### src/rtl/flash_spi_arbiter.sv
// Round-robin arbiter granting one flash transaction at a time to spi_master.
// Channels: 0 read, 1 program, 2 erase/status.
module flash_spi_arbiter #(
    parameter int GAP_CYC = 4
) (
    input  logic        clk,
    input  logic        rst_n,
    input  logic [2:0]  ch_req,
    input  logic [23:0] ch_din,
    input  logic [2:0]  ch_finish,
    output logic [2:0]  ch_done,
    output logic [7:0]  ch_dout,
    output logic        m_req,
    output logic [7:0]  m_din,
    output logic        m_finish,
    input  logic        m_done,
    input  logic [7:0]  m_dout,
    output logic [1:0]  owner,
    output logic        busy
);

    localparam logic [2:0] S_IDLE  = 3'd0;
    localparam logic [2:0] S_ISSUE = 3'd1;
    localparam logic [2:0] S_WAIT  = 3'd2;
    localparam logic [2:0] S_HOLD  = 3'd3;
    localparam logic [2:0] S_GAP   = 3'd4;

    localparam logic [15:0] GAP_LAST =
        (GAP_CYC == 0) ? 16'd0 : 16'(GAP_CYC - 1);

    logic [2:0]  state;
    logic [2:0]  pend;
    logic [23:0] pdat;
    logic [2:0]  pfin;
    logic [15:0] gap_cnt;
    logic [1:0]  cand1;
    logic [1:0]  cand2;
    logic [1:0]  sel;

    function automatic logic [7:0] pick(
        input logic [23:0] d,
        input logic [1:0]  i
    );
        case (i)
            2'd0:    pick = d[7:0];
            2'd1:    pick = d[15:8];
            default: pick = d[23:16];
        endcase
    endfunction

    // Search order is owner+1, owner+2, owner (all mod 3).
    always_comb begin
        cand1 = 2'd0;
        cand2 = 2'd0;
        case (owner)
            2'd0:    begin cand1 = 2'd1; cand2 = 2'd2; end
            2'd1:    begin cand1 = 2'd2; cand2 = 2'd0; end
            default: begin cand1 = 2'd0; cand2 = 2'd1; end
        endcase
        if (pend[cand1])
            sel = cand1;
        else if (pend[cand2])
            sel = cand2;
        else
            sel = owner;
    end

    always_ff @(posedge clk) begin
        if (!rst_n) begin
            state    <= S_IDLE;
            pend     <= 3'b000;
            pdat     <= 24'd0;
            pfin     <= 3'b000;
            gap_cnt  <= 16'd0;
            m_req    <= 1'b0;
            m_din    <= 8'd0;
            m_finish <= 1'b0;
            ch_done  <= 3'b000;
            ch_dout  <= 8'd0;
            owner    <= 2'd2;
            busy     <= 1'b0;
        end else begin
            m_req   <= 1'b0;
            ch_done <= 3'b000;

            for (int i = 0; i < 3; i++) begin
                if (ch_req[i] && !pend[i]) begin
                    pend[i]         <= 1'b1;
                    pdat[8*i +: 8]  <= ch_din[8*i +: 8];
                    pfin[i]         <= ch_finish[i];
                end
            end

            case (state)
                S_IDLE: begin
                    if (|pend) begin
                        owner    <= sel;
                        m_req    <= 1'b1;
                        m_din    <= pick(pdat, sel);
                        m_finish <= pfin[sel];
                        busy     <= 1'b1;
                        state    <= S_ISSUE;
                    end
                end
                S_ISSUE: begin
                    pend[owner] <= 1'b0;
                    state       <= S_WAIT;
                end
                S_WAIT: begin
                    if (m_done) begin
                        ch_done <= 3'b001 << owner;
                        ch_dout <= m_dout;
                        gap_cnt <= 16'd0;
                        state   <= m_finish ? S_GAP : S_HOLD;
                    end
                end
                S_HOLD: begin
                    if (pend[owner]) begin
                        m_req    <= 1'b1;
                        m_din    <= pick(pdat, owner);
                        m_finish <= pfin[owner];
                        state    <= S_ISSUE;
                    end
                end
                S_GAP: begin
                    if (gap_cnt >= GAP_LAST) begin
                        busy  <= 1'b0;
                        state <= S_IDLE;
                    end else begin
                        gap_cnt <= gap_cnt + 16'd1;
                    end
                end
                default: begin
                    busy  <= 1'b0;
                    state <= S_IDLE;
                end
            endcase
        end
    end

endmodule

### config.mk
export PLATFORM = asap7
export DESIGN_NAME = flash_spi_arbiter
export DESIGN_NICKNAME = d
export VERILOG_FILES = /design/src/rtl/flash_spi_arbiter.sv
export SDC_FILE = /design/constraint.sdc
export NUM_CORES = 1
export LEC_CHECK = 0
export BUFFER_PORTS_ARGS = -buffer_cell BUFx2_ASAP7_75t_R
export CAP_MARGIN = 20
export CORE_MARGIN = 1
export CORE_UTILIZATION = 40
export CORNER = BC
export CTS_CLUSTER_SIZE = 40
export DETAILED_ROUTE_END_ITERATION = 12
export GPL_ROUTABILITY_DRIVEN = 0
export GPL_TIMING_DRIVEN = 0
export PLACE_DENSITY = 0.65
export SYNTH_ARGS = -nofsm -noshare
export SYNTH_HDL_FRONTEND = slang
export SYNTH_SLANG_ARGS = --single-unit
export TNS_END_PERCENT = 10
### constraint.sdc
# times in ps, capacitances in fF
create_clock -name clk -period 490 [get_ports clk]
set_clock_uncertainty 20 [all_clocks]
set_input_delay 24.5 -clock clk [delete_from_list [all_inputs] [get_ports clk]]
set_output_delay 24.5 -clock clk [all_outputs]
set_load 0.5 [all_outputs]
* Word level (Yosys, flattened, before mapping)
Cells that the tools add are included.
** Cells by class
- Add/sub/neg operators :: 1
- $lt $le $gt $ge :: 6
- Equal/unequal tests :: 11
- Shift operators :: 1
- Muxes and demuxes :: 46
- Bitwise operators :: 3
- Reductions and logical operators :: 21
** Operator list (count)
- 8-bit case mux with 2 select lines :: 3
- 16-bit 2-to-1 mux :: 2
- 16-bit case mux with 2 select lines :: 1
- 1-bit 2-to-1 mux :: 18
- 3-bit 2-to-1 mux :: 6
- 16-bit by 1-bit adder with 16-bit output, second input constant :: 1
- 16-bit by 2-bit >= comparator with 1-bit output, second input constant :: 1
- 8-bit 2-to-1 mux :: 2
- 3-bit case mux with 5 select lines :: 1
- 2-bit by 3-bit < comparator with 1-bit output, second input constant :: 4
- 3-bit AND reduction :: 4
- 1-bit binary-select mux with 2-bit select :: 5
- 2-bit != test, second input constant :: 5
- 2-bit case mux with 2 select lines :: 2
- 3-bit by 2-bit == test with 1-bit output, second input constant :: 2
- 3-bit OR reduction :: 2
- 2-bit by 1-bit == test with 1-bit output, second input constant :: 2
- 1-bit logical AND :: 4
- 2-bit zero test :: 2
- 2-bit 2-to-1 mux :: 2
- 1-bit case mux with 2 select lines :: 2
- 2-bit AND reduction :: 2
- 4-bit AND reduction :: 1
- 2-bit nonzero test :: 2
- other kinds (11) :: 13
** Storage, ports and cells
- Register bits :: 73
- Bits of input ports :: 41
- Output and inout bits :: 24
- Logic and storage cells :: 105

* Longest topological paths before layout
Gate-level depths: netlist (run 1).
- Depth in word-level cells :: 10
- Mapped depth :: 9
- Mapped depth without buffers :: 6

* Worst setup path after synthesis (run 1)
No wires, ideal clock.
- Path type :: register to register
- Start :: register state[2]
- End :: register m_din[0]
- Setup time :: 15.4 ps
- Arrival time :: 189.8 ps
- Data required time :: 454.6 ps
- Slack :: 264.8 ps
- Stages on the path, launching flop included :: 8
- Buffers on the path :: 1
- Clock period less this slack :: 225.2 ps
- Cell sequence :: DFFHQNx1 > INVx3 > OR3x1 > BUFx6f > AO221x1 > OA211x2 > NOR2x1 > AO32x1
** On the way
- Longest elaborated chain between the ends :: 3
- Elaborated cells on any way between the ends :: 7
- Those cells by class :: 3 x eq/ne; 1 x mux; 3 x reduce/logical
** Ends and longest elaborated chain
- start: declaration :: line 31 : logic [2:0] state;
- start signal: assignment :: line 114 : state <= m_finish ? S_GAP : S_HOLD;
- 3-bit by 2-bit == test with 1-bit output / 3-bit zero test (equally long branches) :: line 94 : case (state)
- 2-bit != test (no line) / 2-bit nonzero test (equally long branches)
- 3-bit AND reduction (no line)
- end signal: assignment :: line 99 : m_din <= pick(pdat, sel);
- end signal: assignment :: line 120 : m_din <= pick(pdat, owner);
- end: declaration :: line 14 : output logic [7:0] m_din,
Several ways; a longest one is shown, not always the timed one.
A chain may end at the register's enable or synchronous reset.

* Worst setup path after layout (run 1)
- Start :: register state[2]
- End :: register m_din[1]
The elaborated chain is that of the path after synthesis.

==> results of run 1 <==
[cell usage in the layout (no fill, tap or decap), drive strengths merged]
cell and instances:
BUF 198, DFFHQN 73, OA211 61, INV 61, NAND2 57, NOR2 25, OR3 15, AND3 10
AO221 10, AO32 9, OA21 9, OR2 9, AND2 5, AO21 3, AND5 3, AND4 3
OAI21 1, AO222 1, OR4 1, AOI221 1, XOR2 1, OAI22 1
[worst reg2reg max path, stage delays in order, from the launching register on]
cell      delay, ps
DFFHQNx1         54
INVx3            12
OR3x1            24
BUFx6f           17
AO221x1          26
OA211x2          32
NOR2x1           22
AO32x1           26
[layer usage]
layer	track usage, %	up-vias	part of all wire, %	wire length [um]
M3	14.7	188	47	476
M5	2.53	0	4.0	41
M6	0	0	0	0
M7	0	-	0	0
M1	-	1648	-	-
M4	2.55	43	7.2	73
M2	17.5	2019	42	429
[stage by stage]
stage / total power (W) / util [%] / area (um^2) / hold WS [ps] / instances
2_1_floorplan: 0.000598 / - / 49.0 / 14.8 / 378
4_1_cts: 0.000845 / 54.4 / 64.8 / 0.0540 / 632
6_report: 0.000843 / 54.7 / 65.1 / 1.35 / 637
3_5_place_dp: 0.000661 / 47.0 / 55.9 / 16.0 / 521
3_3_place_gp: 0.000660 / 47.0 / 55.9 / 15.7 / 521
5_1_grt: 0.000872 / 54.7 / 65.1 / 0.552 / 637
[layout make-up]
class	instances	area, um^2	share of cell area [%]
plain buffers	24	2.08	3.20
clock buffers	11	1.47	2.26
clock inverters	5	0.423	0.649
inverters	56	2.58	3.96
multi-input cells	225	23.1	35.4
flip-flops and latches	73	21.3	32.7
well taps	80	2.33	3.58
repair buffers	163	11.9	18.2
[kinds of logic (layout without fill, tap and decap cells)]
family | Yosys count | in the layout | share of synthesized area [%]
buffers and inverters | 80 | 259 | 9.52
and+or+nand+nor | 128 | 128 | 23.4
AOI/OAI and AO/OA | 96 | 96 | 23.3
xor gates and xnor gates | 1 | 1 | 0.327
DFF | 73 | 73 | 43.4
[power breakdown]
| part | internal, W | switching (W) | total [W] |
|---|---|---|---|
| registers | 0.000291 | 0.0000276 | 0.000318 |
| logic | 0.000189 | 0.000167 | 0.000356 |
| clock network | 0.0000822 | 0.0000873 | 0.000170 |
[flip-flops by register name (all words and copies together) (netlist names)]
name      cells
owner         2
pend          3
ch_done       3
pfin          3
busy          1
m_req         1
gap_cnt      16
pdat         24
m_finish      1
ch_dout       8
state         3
m_din         8
[worst max-delay path by stage]
stage	slack, ps	depth (start not counted)	from	endpoint
floorplan	265	7	state[2]	m_din[0]
global placement	249	7	state[2]	m_din[2]
detailed placement	249	7	state[2]	m_din[6]
CTS	250	7	state[2]	m_din[0]
global route	243	7	state[2]	m_din[4]
finish	250	7	state[2]	m_din[1]
==> flow_metrics.tcl, run 1 <==
set metrics [dict create \
    synth_top_area_share_pct 43.4 \
    setup.worst_path.end_class "flip-flop" \
    antenna_cells_inserted 0 \
    htree_levels 3 \
    outcome "completed" \
    synth_commonest_cells "DFFHQNx1, OA211x2, NAND2x1, INVx1, NOR2x1" \
    grt_max_degree 14 \
    yosysUniqueCellTypes 28 \
    most_common_cell_in_the_netlist "DFFHQNx1" \
    finalNetCount 593 \
    worst_ep_arrival_time_ps 259 \
    synth_seq_cells 73 \
    cts_tree "done" \
    reg2regPathDepth 7 \
    period_minus_slack_ps 240 \
    worst_case_register_to_register_setup_slack_ps 250 \
    post-place-ws_ps 249 \
    crit_type "reg -> reg" \
    pwr_density_cell_mw_per_mm2 12900 \
    via_per_inst 6.12 \
    timing.critical_path.cells "INVx3, OR3x1, BUFx6f, AO221x1, OA211x2, NOR2x1, AO32x1" \
    setup-violations-final 0 \
    cts_max_path_buffers 2 \
    dieWidth_um 13.1 \
    cts_hold_repair.buffers 95 \
    syn_avg_cell_area_um2 0.130 \
    timing.rr.start "state[2]" \
    hold_path_end "pfin[2]" \
    layout_worst_path_cycle_share_pct 49.1 \
    synth.yosys.seq_area_share_pct 43.4 \
    die-height_um 13.1 \
    critical_path_buf_inv_count 2 \
    worstHoldPathType "in -> reg" \
    totalNegativeSetupSlack_ps 0 \
    initialDrtViolationCount 78 \
    final_antenna_net_count 0 \
    vias 3898 \
    slew_violations 0 \
    synthDominantAreaCellType "DFFHQNx1" \
    tightest_slew_ps 76.2 \
    finalWirelength_um 1020 \
    flow.area_growth_from_synthesis_pct 32.9 \
    io-pin-count 65 \
    cp_slowest_cell "DFFHQNx1" \
    io_buffers 63 \
    worst_hold_path.num_cells 4 \
    crit_path_start_kind "flip-flop" \
    worstPathMaxFanout 10 \
    relSlewSlack_pct 76.2 \
    routed_wire_length_per_instance_um 1.60 \
    clockRootBuffer "BUFx4" \
    number_of_sinks_handled_by_clock_tree_synthesis 73 \
    drive_above_1_share_pct 52.6 \
    die_area_um2 171 \
    cts_resizes 0 \
    async_reset_ff_share_pct 0 \
    max_freq_mhz 4160 \
    critical-path-top-delay-family "compound AO/OA/AOI/OAI gates" \
    synth.net_count 419 \
    grt.overflow.total 0 \
    syn_area_um2 49.0 \
    remaining_drc_errors 0 \
    cts_post_setup_buffers_inserted 0 \
    synth_flop_cell "DFFHQNx1" \
    ys.warnings.count 1 \
    final.setup.worst_slack_ps 250 \
    global_route_wire_length_before_repair_um 1660 \
    grtUsageTotal_pct 7.60 \
    synthesized_instance_count 378 \
    rsz0062_at_grt "no" \
    worst_skew_pair.late_latency_ps 48 \
    path_clk_slew_ps 18 \
    fillCellCount 657 \
    peakVddDrop_uv 4380 \
    dp_hpwl_um 745 \
    row_count 40 \
    worst-endpoint-required_ps 509 \
    coreArea_um2 119 \
    cts_made_buffers 9 \
    regToRegEndpoint "m_din[1]" \
    drv_cap 0 \
    critical-path-max-stage-delay_ps 54 \
    top_area_cells_in_the_synthesized_netlist "DFFHQNx1, OA211x2, NAND2x1" \
    hold_path.startpoint "ch_finish[2]" \
    drtPass1Iterations 4 \
    floorplan.initialDensity_pct 41.2 \
    vias_in_the_first_global_route 3687 \
    timing_hold_violations_final 0 \
    p_leak_nw 39.9 \
]
(Power assumes the default switching activity.)
==> run 2: changes to the inputs <==
--- a/config.mk
+++ b/config.mk
@@ -5,6 +5,7 @@
 export SDC_FILE = /design/constraint.sdc
 export NUM_CORES = 1
 export LEC_CHECK = 0
+export ABC_AREA = 1
 export BUFFER_PORTS_ARGS = -buffer_cell BUFx2_ASAP7_75t_R
 export CAP_MARGIN = 20
 export CORE_MARGIN = 1
@@ -14,7 +15,7 @@
 export DETAILED_ROUTE_END_ITERATION = 12
 export GPL_ROUTABILITY_DRIVEN = 0
 export GPL_TIMING_DRIVEN = 0
-export PLACE_DENSITY = 0.65
+export PLACE_DENSITY = 0.67
 export SYNTH_ARGS = -nofsm -noshare
 export SYNTH_HDL_FRONTEND = slang
 export SYNTH_SLANG_ARGS = --single-unit
==> constraint.sdc (replaced) <==
# times in ps, capacitances in fF
create_clock -name clk -period 215 [get_ports clk]
set_clock_uncertainty 20 [all_clocks]
set_input_delay 10.75 -clock clk [delete_from_list [all_inputs] [get_ports clk]]
set_output_delay 10.75 -clock clk [all_outputs]
set_load 0.5 [all_outputs]
==> flow_metrics.tcl, run 2 <==
set metrics [dict create \
    outcome "finished, violations left" \
    violations "setup timing" \
    detail_route.wirelength.m2_um 456 \
    number_of_sinks_handled_by_clock_tree_synthesis 73 \
    cp_slowest_cell "DFFHQNx1" \
    hold_path_end "pend[0]" \
    synth.net_count 444 \
    reg2regPathDepth 10 \
    global_route_wire_length_before_repair_um 1810 \
    worst-endpoint-required_ps 232 \
    final_design_area_no_fill_um2 75.4 \
    worst_path_most_repeated_cell "OAI21x1" \
    io-pin-count 65 \
    reg.largest.list "pdat (24), gap_cnt (16)" \
    drive_above_1_share_pct 56.3 \
    routed_wire_length_per_instance_um 1.57 \
    m3RoutedLength_um 593 \
    syn_area_um2 52.3 \
    peakVddDrop_uv 9040 \
    grt.overflow.total 0 \
    finalNetCount 693 \
    synthDominantAreaCellType "DFFHQNx1" \
    final.setup.worst_slack_ps -2.97 \
    die-height_um 13.4 \
    tightest_slew_ps 76.7 \
    die_area_um2 180 \
    synth_seq_cells 73 \
    syn_avg_cell_area_um2 0.130 \
    floorplan.initialDensity_pct 40.5 \
    clockRootBuffer "BUFx4" \
    critical-path-top-delay-family "compound AO/OA/AOI/OAI gates" \
    worstHoldPathType "in -> reg" \
    cts_max_path_buffers 2 \
    antenna_cells_inserted 0 \
    setup-violations-final 5 \
    regToRegEndpoint "m_din[3]" \
    largest_register_ffs 24 \
    fillCellCount 634 \
    dpl_cell_area_um2 59.4 \
    io_buffers 64 \
    worst_hold_path.num_cells 6 \
    synth_commonest_cells "DFFHQNx1, INVx1, NAND2x1, OAI21x1, OA211x2" \
    timing.critical_path.cells "BUFx12, INVx8, NAND2x2, NOR2x2, OAI21x1, NAND2x2, BUFx6f, OAI21x1, OAI21x1, AOI21x1" \
    slew_violations 0 \
    worst_case_register_to_register_setup_slack_ps -3 \
    max_flop_register "pdat" \
    hold_path.startpoint "rst_n" \
    initialDrtViolationCount 67 \
    crit_type "reg -> reg" \
    whs_ps 1.01 \
    top_area_cells_in_the_synthesized_netlist "DFFHQNx1, NAND2x1, OAI21x1" \
    drtPass1Iterations 4 \
    rsz0062_at_grt "yes" \
    worst_ep_arrival_time_ps 235 \
    dieWidth_um 13.4 \
    cts_made_buffers 9 \
    period_minus_slack_ps 218 \
    ys.warnings.count 1 \
    row_count 42 \
    wl_m4_um 70 \
    max_freq_mhz 4590 \
    worstPathMaxFanout 7 \
    flow.area_growth_from_synthesis_pct 44.2 \
    pwr_density_cell_mw_per_mm2 30100 \
    grt_max_degree 13 \
    via_per_inst 5.96 \
    timing.rr.start "owner[0]" \
    synth_top_area_share_pct 40.7 \
    most_common_cell_in_the_netlist "DFFHQNx1" \
    layout.cells.most_common "BUFx2" \
    synthesized_instance_count 403 \
    dp_hpwl_um 775 \
    vias_in_the_first_global_route 4137 \
    async_reset_ff_share_pct 0 \
    p_leak_nw 48.3 \
    critical_path_buf_inv_count 3 \
    synth.yosys.seq_area_share_pct 40.7 \
    grtUsageTotal_pct 7.79 \
    layout_common_cells "BUFx2, DFFHQNx1, INVx1, NAND2x1, OAI21x1" \
    vias 4420 \
    synth_flop_cell "DFFHQNx1" \
    remaining_drc_errors 0 \
    timing_hold_violations_final 0 \
    coreArea_um2 129 \
    path_clk_slew_ps 18 \
    setup.worst_path.end_class "flip-flop" \
    layout_worst_path_cycle_share_pct 101 \
    crit_path_start_kind "flip-flop" \
    htree_levels 3 \
    yosysUniqueCellTypes 32 \
    cts_tree "done" \
    relSlewSlack_pct 76.0 \
    worst_skew_pair.late_latency_ps 47 \
    finalWirelength_um 1170 \
    final_antenna_net_count 0 \
    critical-path-max-stage-delay_ps 41 \
    drv_cap 0 \
]
==> run 2: report_power, final <==
group | switching, W | internal [W]
combinational | 0.000567 | 0.000510
clock | 0.000186 | 0.000305
sequential | 0.0000550 | 0.000647
==> run 2: timing repair <==
action / in CTS / in global routing
setup buffers: 11 / 3
resized for setup: 8 / 6
gates cloned: 1 / 0
hold buffers: 118 / 41
setup endpoints to repair: 21 / 22
hold endpoints to repair: 49 / 44
pin swaps: 7 / 4
==> run 2: stage by stage <==
step                total power [W]  setup WS, ps  util, %  std cells  setup TNS (ps)
global route                0.00234         -10.3     58.4        741            -106
finish                      0.00227         -2.97     58.4        741           -7.86
floorplan                   0.00145        -0.467        -        403          -0.467
global placement            0.00159         -15.2     45.9        551            -249
CTS                         0.00222         -1.23     55.7        697           -2.11
detailed placement          0.00160         -15.8     45.9        551            -262
==> run 2: worst reg2reg max path: stages, from the launching register on <==
cell and delay, ps:
DFFHQNx1 41, BUFx12 23, INVx8 7, NAND2x2 10, NOR2x2 11, OAI21x1 33
NAND2x2 14, BUFx6f 18, OAI21x1 12, OAI21x1 11, AOI21x1 10
==> run 2: metal layers <==
layer	share of wire, %	track usage, %	vias to the layer above
M5	4.0	2.78	0
M7	0	0	-
M4	6.0	2.20	56
M6	0	0	0
M2	39	16.7	2332
M1	-	-	1834
M3	51	16.2	198
==> run 2: logic make-up after synthesis <==
group / synth area share [%]
and+or+nand+nor: 20.6
buffers and inverters: 9.65
xor gates and xnor gates: 0.307
AOI/OAI and AO/OA: 28.7
DFF: 40.7
==> run 2: layout make-up <==
type	count	area (um^2)	share of cell area [%]
well taps	84	2.45	3.25
plain buffers	20	2.03	2.69
clock buffers	15	2.45	3.25
multi-input cells	246	26.3	34.8
repair buffers	237	17.7	23.5
repair inverters	1	0.0583	0.0773
clock inverters	1	0.0729	0.0967
inverters	64	3.06	4.06
flip-flops and latches	73	21.3	28.3
==> run 2: worst max-delay path by stage <==
stage          cells past startpoint        to     start  slack, ps
6_report                          10  m_din[3]  owner[0]         -3
5_1_grt                           10  m_din[5]  owner[0]        -10
4_1_cts                           10  m_din[3]  owner[0]         -1
3_5_place_dp                      10  m_din[7]  owner[0]        -16
3_3_place_gp                       7  m_din[7]  state[1]        -15
2_1_floorplan                     10  m_din[7]  owner[0]       -0.5
==> run 3: changes to the inputs <==
--- a/config.mk
+++ b/config.mk
@@ -8,6 +8,8 @@
 export ABC_AREA = 1
 export BUFFER_PORTS_ARGS = -buffer_cell BUFx2_ASAP7_75t_R
 export CAP_MARGIN = 20
+export CELL_PAD_IN_SITES_DETAIL_PLACEMENT = 0
+export CELL_PAD_IN_SITES_GLOBAL_PLACEMENT = 1
 export CORE_MARGIN = 1
 export CORE_UTILIZATION = 40
 export CORNER = BC
@@ -15,7 +17,7 @@
 export DETAILED_ROUTE_END_ITERATION = 12
 export GPL_ROUTABILITY_DRIVEN = 0
 export GPL_TIMING_DRIVEN = 0
-export PLACE_DENSITY = 0.67
+export PLACE_DENSITY = 0.77
 export SYNTH_ARGS = -nofsm -noshare
 export SYNTH_HDL_FRONTEND = slang
 export SYNTH_SLANG_ARGS = --single-unit
==> constraint.sdc (replaced) <==
# times in ps, capacitances in fF
create_clock -name clk -period 210 [get_ports clk]
set_clock_uncertainty 20 [all_clocks]
set_input_delay 10.5 -clock clk [delete_from_list [all_inputs] [get_ports clk]]
set_output_delay 10.5 -clock clk [all_outputs]
set_load 0.5 [all_outputs]
==> flow_metrics.tcl, run 3 (synthesis results as in run 2) <==
set metrics [dict create \
    outcome "finished, violations left" \
    violations "setup timing" \
    clockRootBuffer "BUFx4" \
    worstHoldPathType "in -> reg" \
    reg.largest.list "pdat (24), gap_cnt (16)" \
    htree_levels 3 \
    layout.cells.non_filler 749 \
    max_flop_register "pdat" \
    timing_hold_violations_final 0 \
    period_minus_slack_ps 211 \
    regToRegEndpoint "gap_cnt[14]" \
    critical_path_buf_inv_count 4 \
    die-height_um 13.4 \
    net_switching_share_of_the_total_power_pct 35.2 \
    totalPowerFinal_w 0.00243 \
    drv_cap 0 \
    floorplan.initialDensity_pct 40.5 \
    coreArea_um2 129 \
    seq_power_share_pct 29.4 \
    rsz0062_at_grt "yes" \
    largest_register_ffs 24 \
    critical-path-top-delay-family "simple AND/OR/NAND/NOR gates" \
    timing.critical_path.depth 8 \
    worst_setup_path_endpoint "gap_cnt[14]" \
    final.setup.worst_slack_ps -0.640 \
    setup-violations-final 6 \
    layout_common_cells "BUFx2, DFFHQNx1, NAND2x1, INVx1, OAI21x1" \
    power.clock.fraction_pct 23.4 \
    routed_wire_length_per_instance_um 1.56 \
    cp_slowest_cell "DFFHQNx2" \
    vias_in_the_first_global_route 4270 \
    tightest_slew_ps 75.6 \
    antenna_cells_inserted 0 \
    worst_skew_pair.late_latency_ps 49 \
    global_route_wire_length_before_repair_um 1850 \
    io-pin-count 65 \
    vias 4423 \
    dp_hpwl_um 780 \
    worst_hold_path.num_cells 6 \
    initialDrtViolationCount 72 \
    cts_max_path_buffers 2 \
    final_antenna_net_count 0 \
    worst_setup_path_startpoint "state[1]" \
    worst_path_most_repeated_cell "INVx2" \
    worstPathMaxFanout 10 \
    drive_above_1_share_pct 57.0 \
    netsw_w 0.000856 \
    combPwrFrac_pct 47.2 \
    finalNetCount 701 \
    cts_tree "done" \
    io_buffers 64 \
    p_leak_nw 49.5 \
    drtPass1Iterations 4 \
    crit_path_start_kind "flip-flop" \
    grt.overflow.total 0 \
    worst_ep_arrival_time_ps 238 \
    grtUsageTotal_pct 8.04 \
    flow.area_growth_from_synthesis_pct 46.4 \
    worst-endpoint-required_ps 237 \
    reg2regPathDepth 8 \
    crit_type "reg -> reg" \
    timing.critical_path.cells "INVx2, AND3x2, AND2x4, INVx3, NAND2x2, INVx2, BUFx3, AND3x1" \
    worst_case_register_to_register_setup_slack_ps -0.6 \
    cts_made_buffers 9 \
    via_per_inst 5.91 \
    path_clk_slew_ps 19 \
    dieWidth_um 13.4 \
    setup.worst_path.end_class "flip-flop" \
    slew_violations 0 \
    grt_max_degree 14 \
    row_count 42 \
    critical-path-max-stage-delay_ps 51 \
    remaining_drc_errors 0 \
    timing.rr.start "state[1]" \
    layout_worst_path_cycle_share_pct 100 \
    finalWirelength_um 1170 \
    internal-power_w 0.00158 \
    max_freq_mhz 4750 \
    die_area_um2 180 \
    peakVddDrop_uv 9240 \
    relSlewSlack_pct 76.4 \
    placed_cell_count 551 \
    number_of_sinks_handled_by_clock_tree_synthesis 73 \
    layout.cells.most_common "BUFx2" \
    pwr_density_cell_mw_per_mm2 31800 \
]
==> run 3: layout make-up <==
class,instances,area [um^2]
fillers,676,52.7
multi-input cells,247,26.4
flip-flops and latches,73,21.3
repair buffers,244,18.3
inverters,64,3.08
clock buffers,14,2.70
well taps,84,2.45
plain buffers,20,2.08
clock inverters,2,0.175
repair inverters,1,0.0729
==> run 3: worst min path at each step <==
| stage | from | end | slack, ps |
|---|---|---|---|
| after floorplan | m_dout[0] | ch_dout[0] | -4 |
| after global placement | m_dout[5] | ch_dout[5] | 8 |
| final | rst_n | pend[0] | 0.1 |
| after global routing | m_dout[2] | ch_dout[2] | 1 |
| after detailed placement | m_dout[7] | ch_dout[7] | 8 |
| after CTS | m_done | gap_cnt[1] | -33 |
==> run 3: power by group through the flow <==
stage / logic, W / clock network, W / registers [W]
4_1_cts: 0.00110 / 0.000570 / 0.000713
6_report: 0.00115 / 0.000569 / 0.000716
3_5_place_dp: 0.000900 / 0 / 0.000733
3_3_place_gp: 0.000893 / 0 / 0.000732
5_1_grt: 0.00120 / 0.000588 / 0.000720
2_1_floorplan: 0.000761 / 0 / 0.000726
==> run 3: worst min-delay path, delay by kind of cell <==
kind / cells / cell delay (ps)
buffers and inverters: 5 / 61
AO/OA/AOI/OAI: 1 / 10
==> run 3: per-stage QoR <==
stage / utilization [%] / cell area, um^2 / setup TNS [ps] / setup slack, ps / hold slack [ps]
3_5_place_dp: 45.9 / 59.4 / -383 / -20.6 / 7.81
6_report: 59.2 / 76.5 / -2.63 / -0.640 / 0.131
4_1_cts: 56.4 / 72.8 / -1.29 / -0.371 / -33.1
5_1_grt: 59.2 / 76.5 / -101 / -6.89 / 1.26
2_1_floorplan: - / 52.3 / -44.3 / -5.41 / -3.93
3_3_place_gp: 45.9 / 59.4 / -360 / -18.6 / 7.62
==> run 3: per-layer routing <==
metal / vias to the layer above / wire length (um) / global-route usage (%)
M7: - / 0 / 0
M6: 0 / 0 / 0
M5: 0 / 43 / 2.67
M4: 58 / 57 / 2.80
M3: 156 / 613 / 17.1
M2: 2358 / 452 / 16.5
M1: 1851 / - / -
==> run 3: repair_timing <==
action / in CTS / in global routing
setup buffers: 14 / 5
endpoints found under the setup margin: 23 / 23
endpoints found under the hold margin: 49 / 45
pin swaps: 9 / 7
gates resized for setup: 15 / 7
hold buffers: 118 / 42
gates cloned: 3 / 0
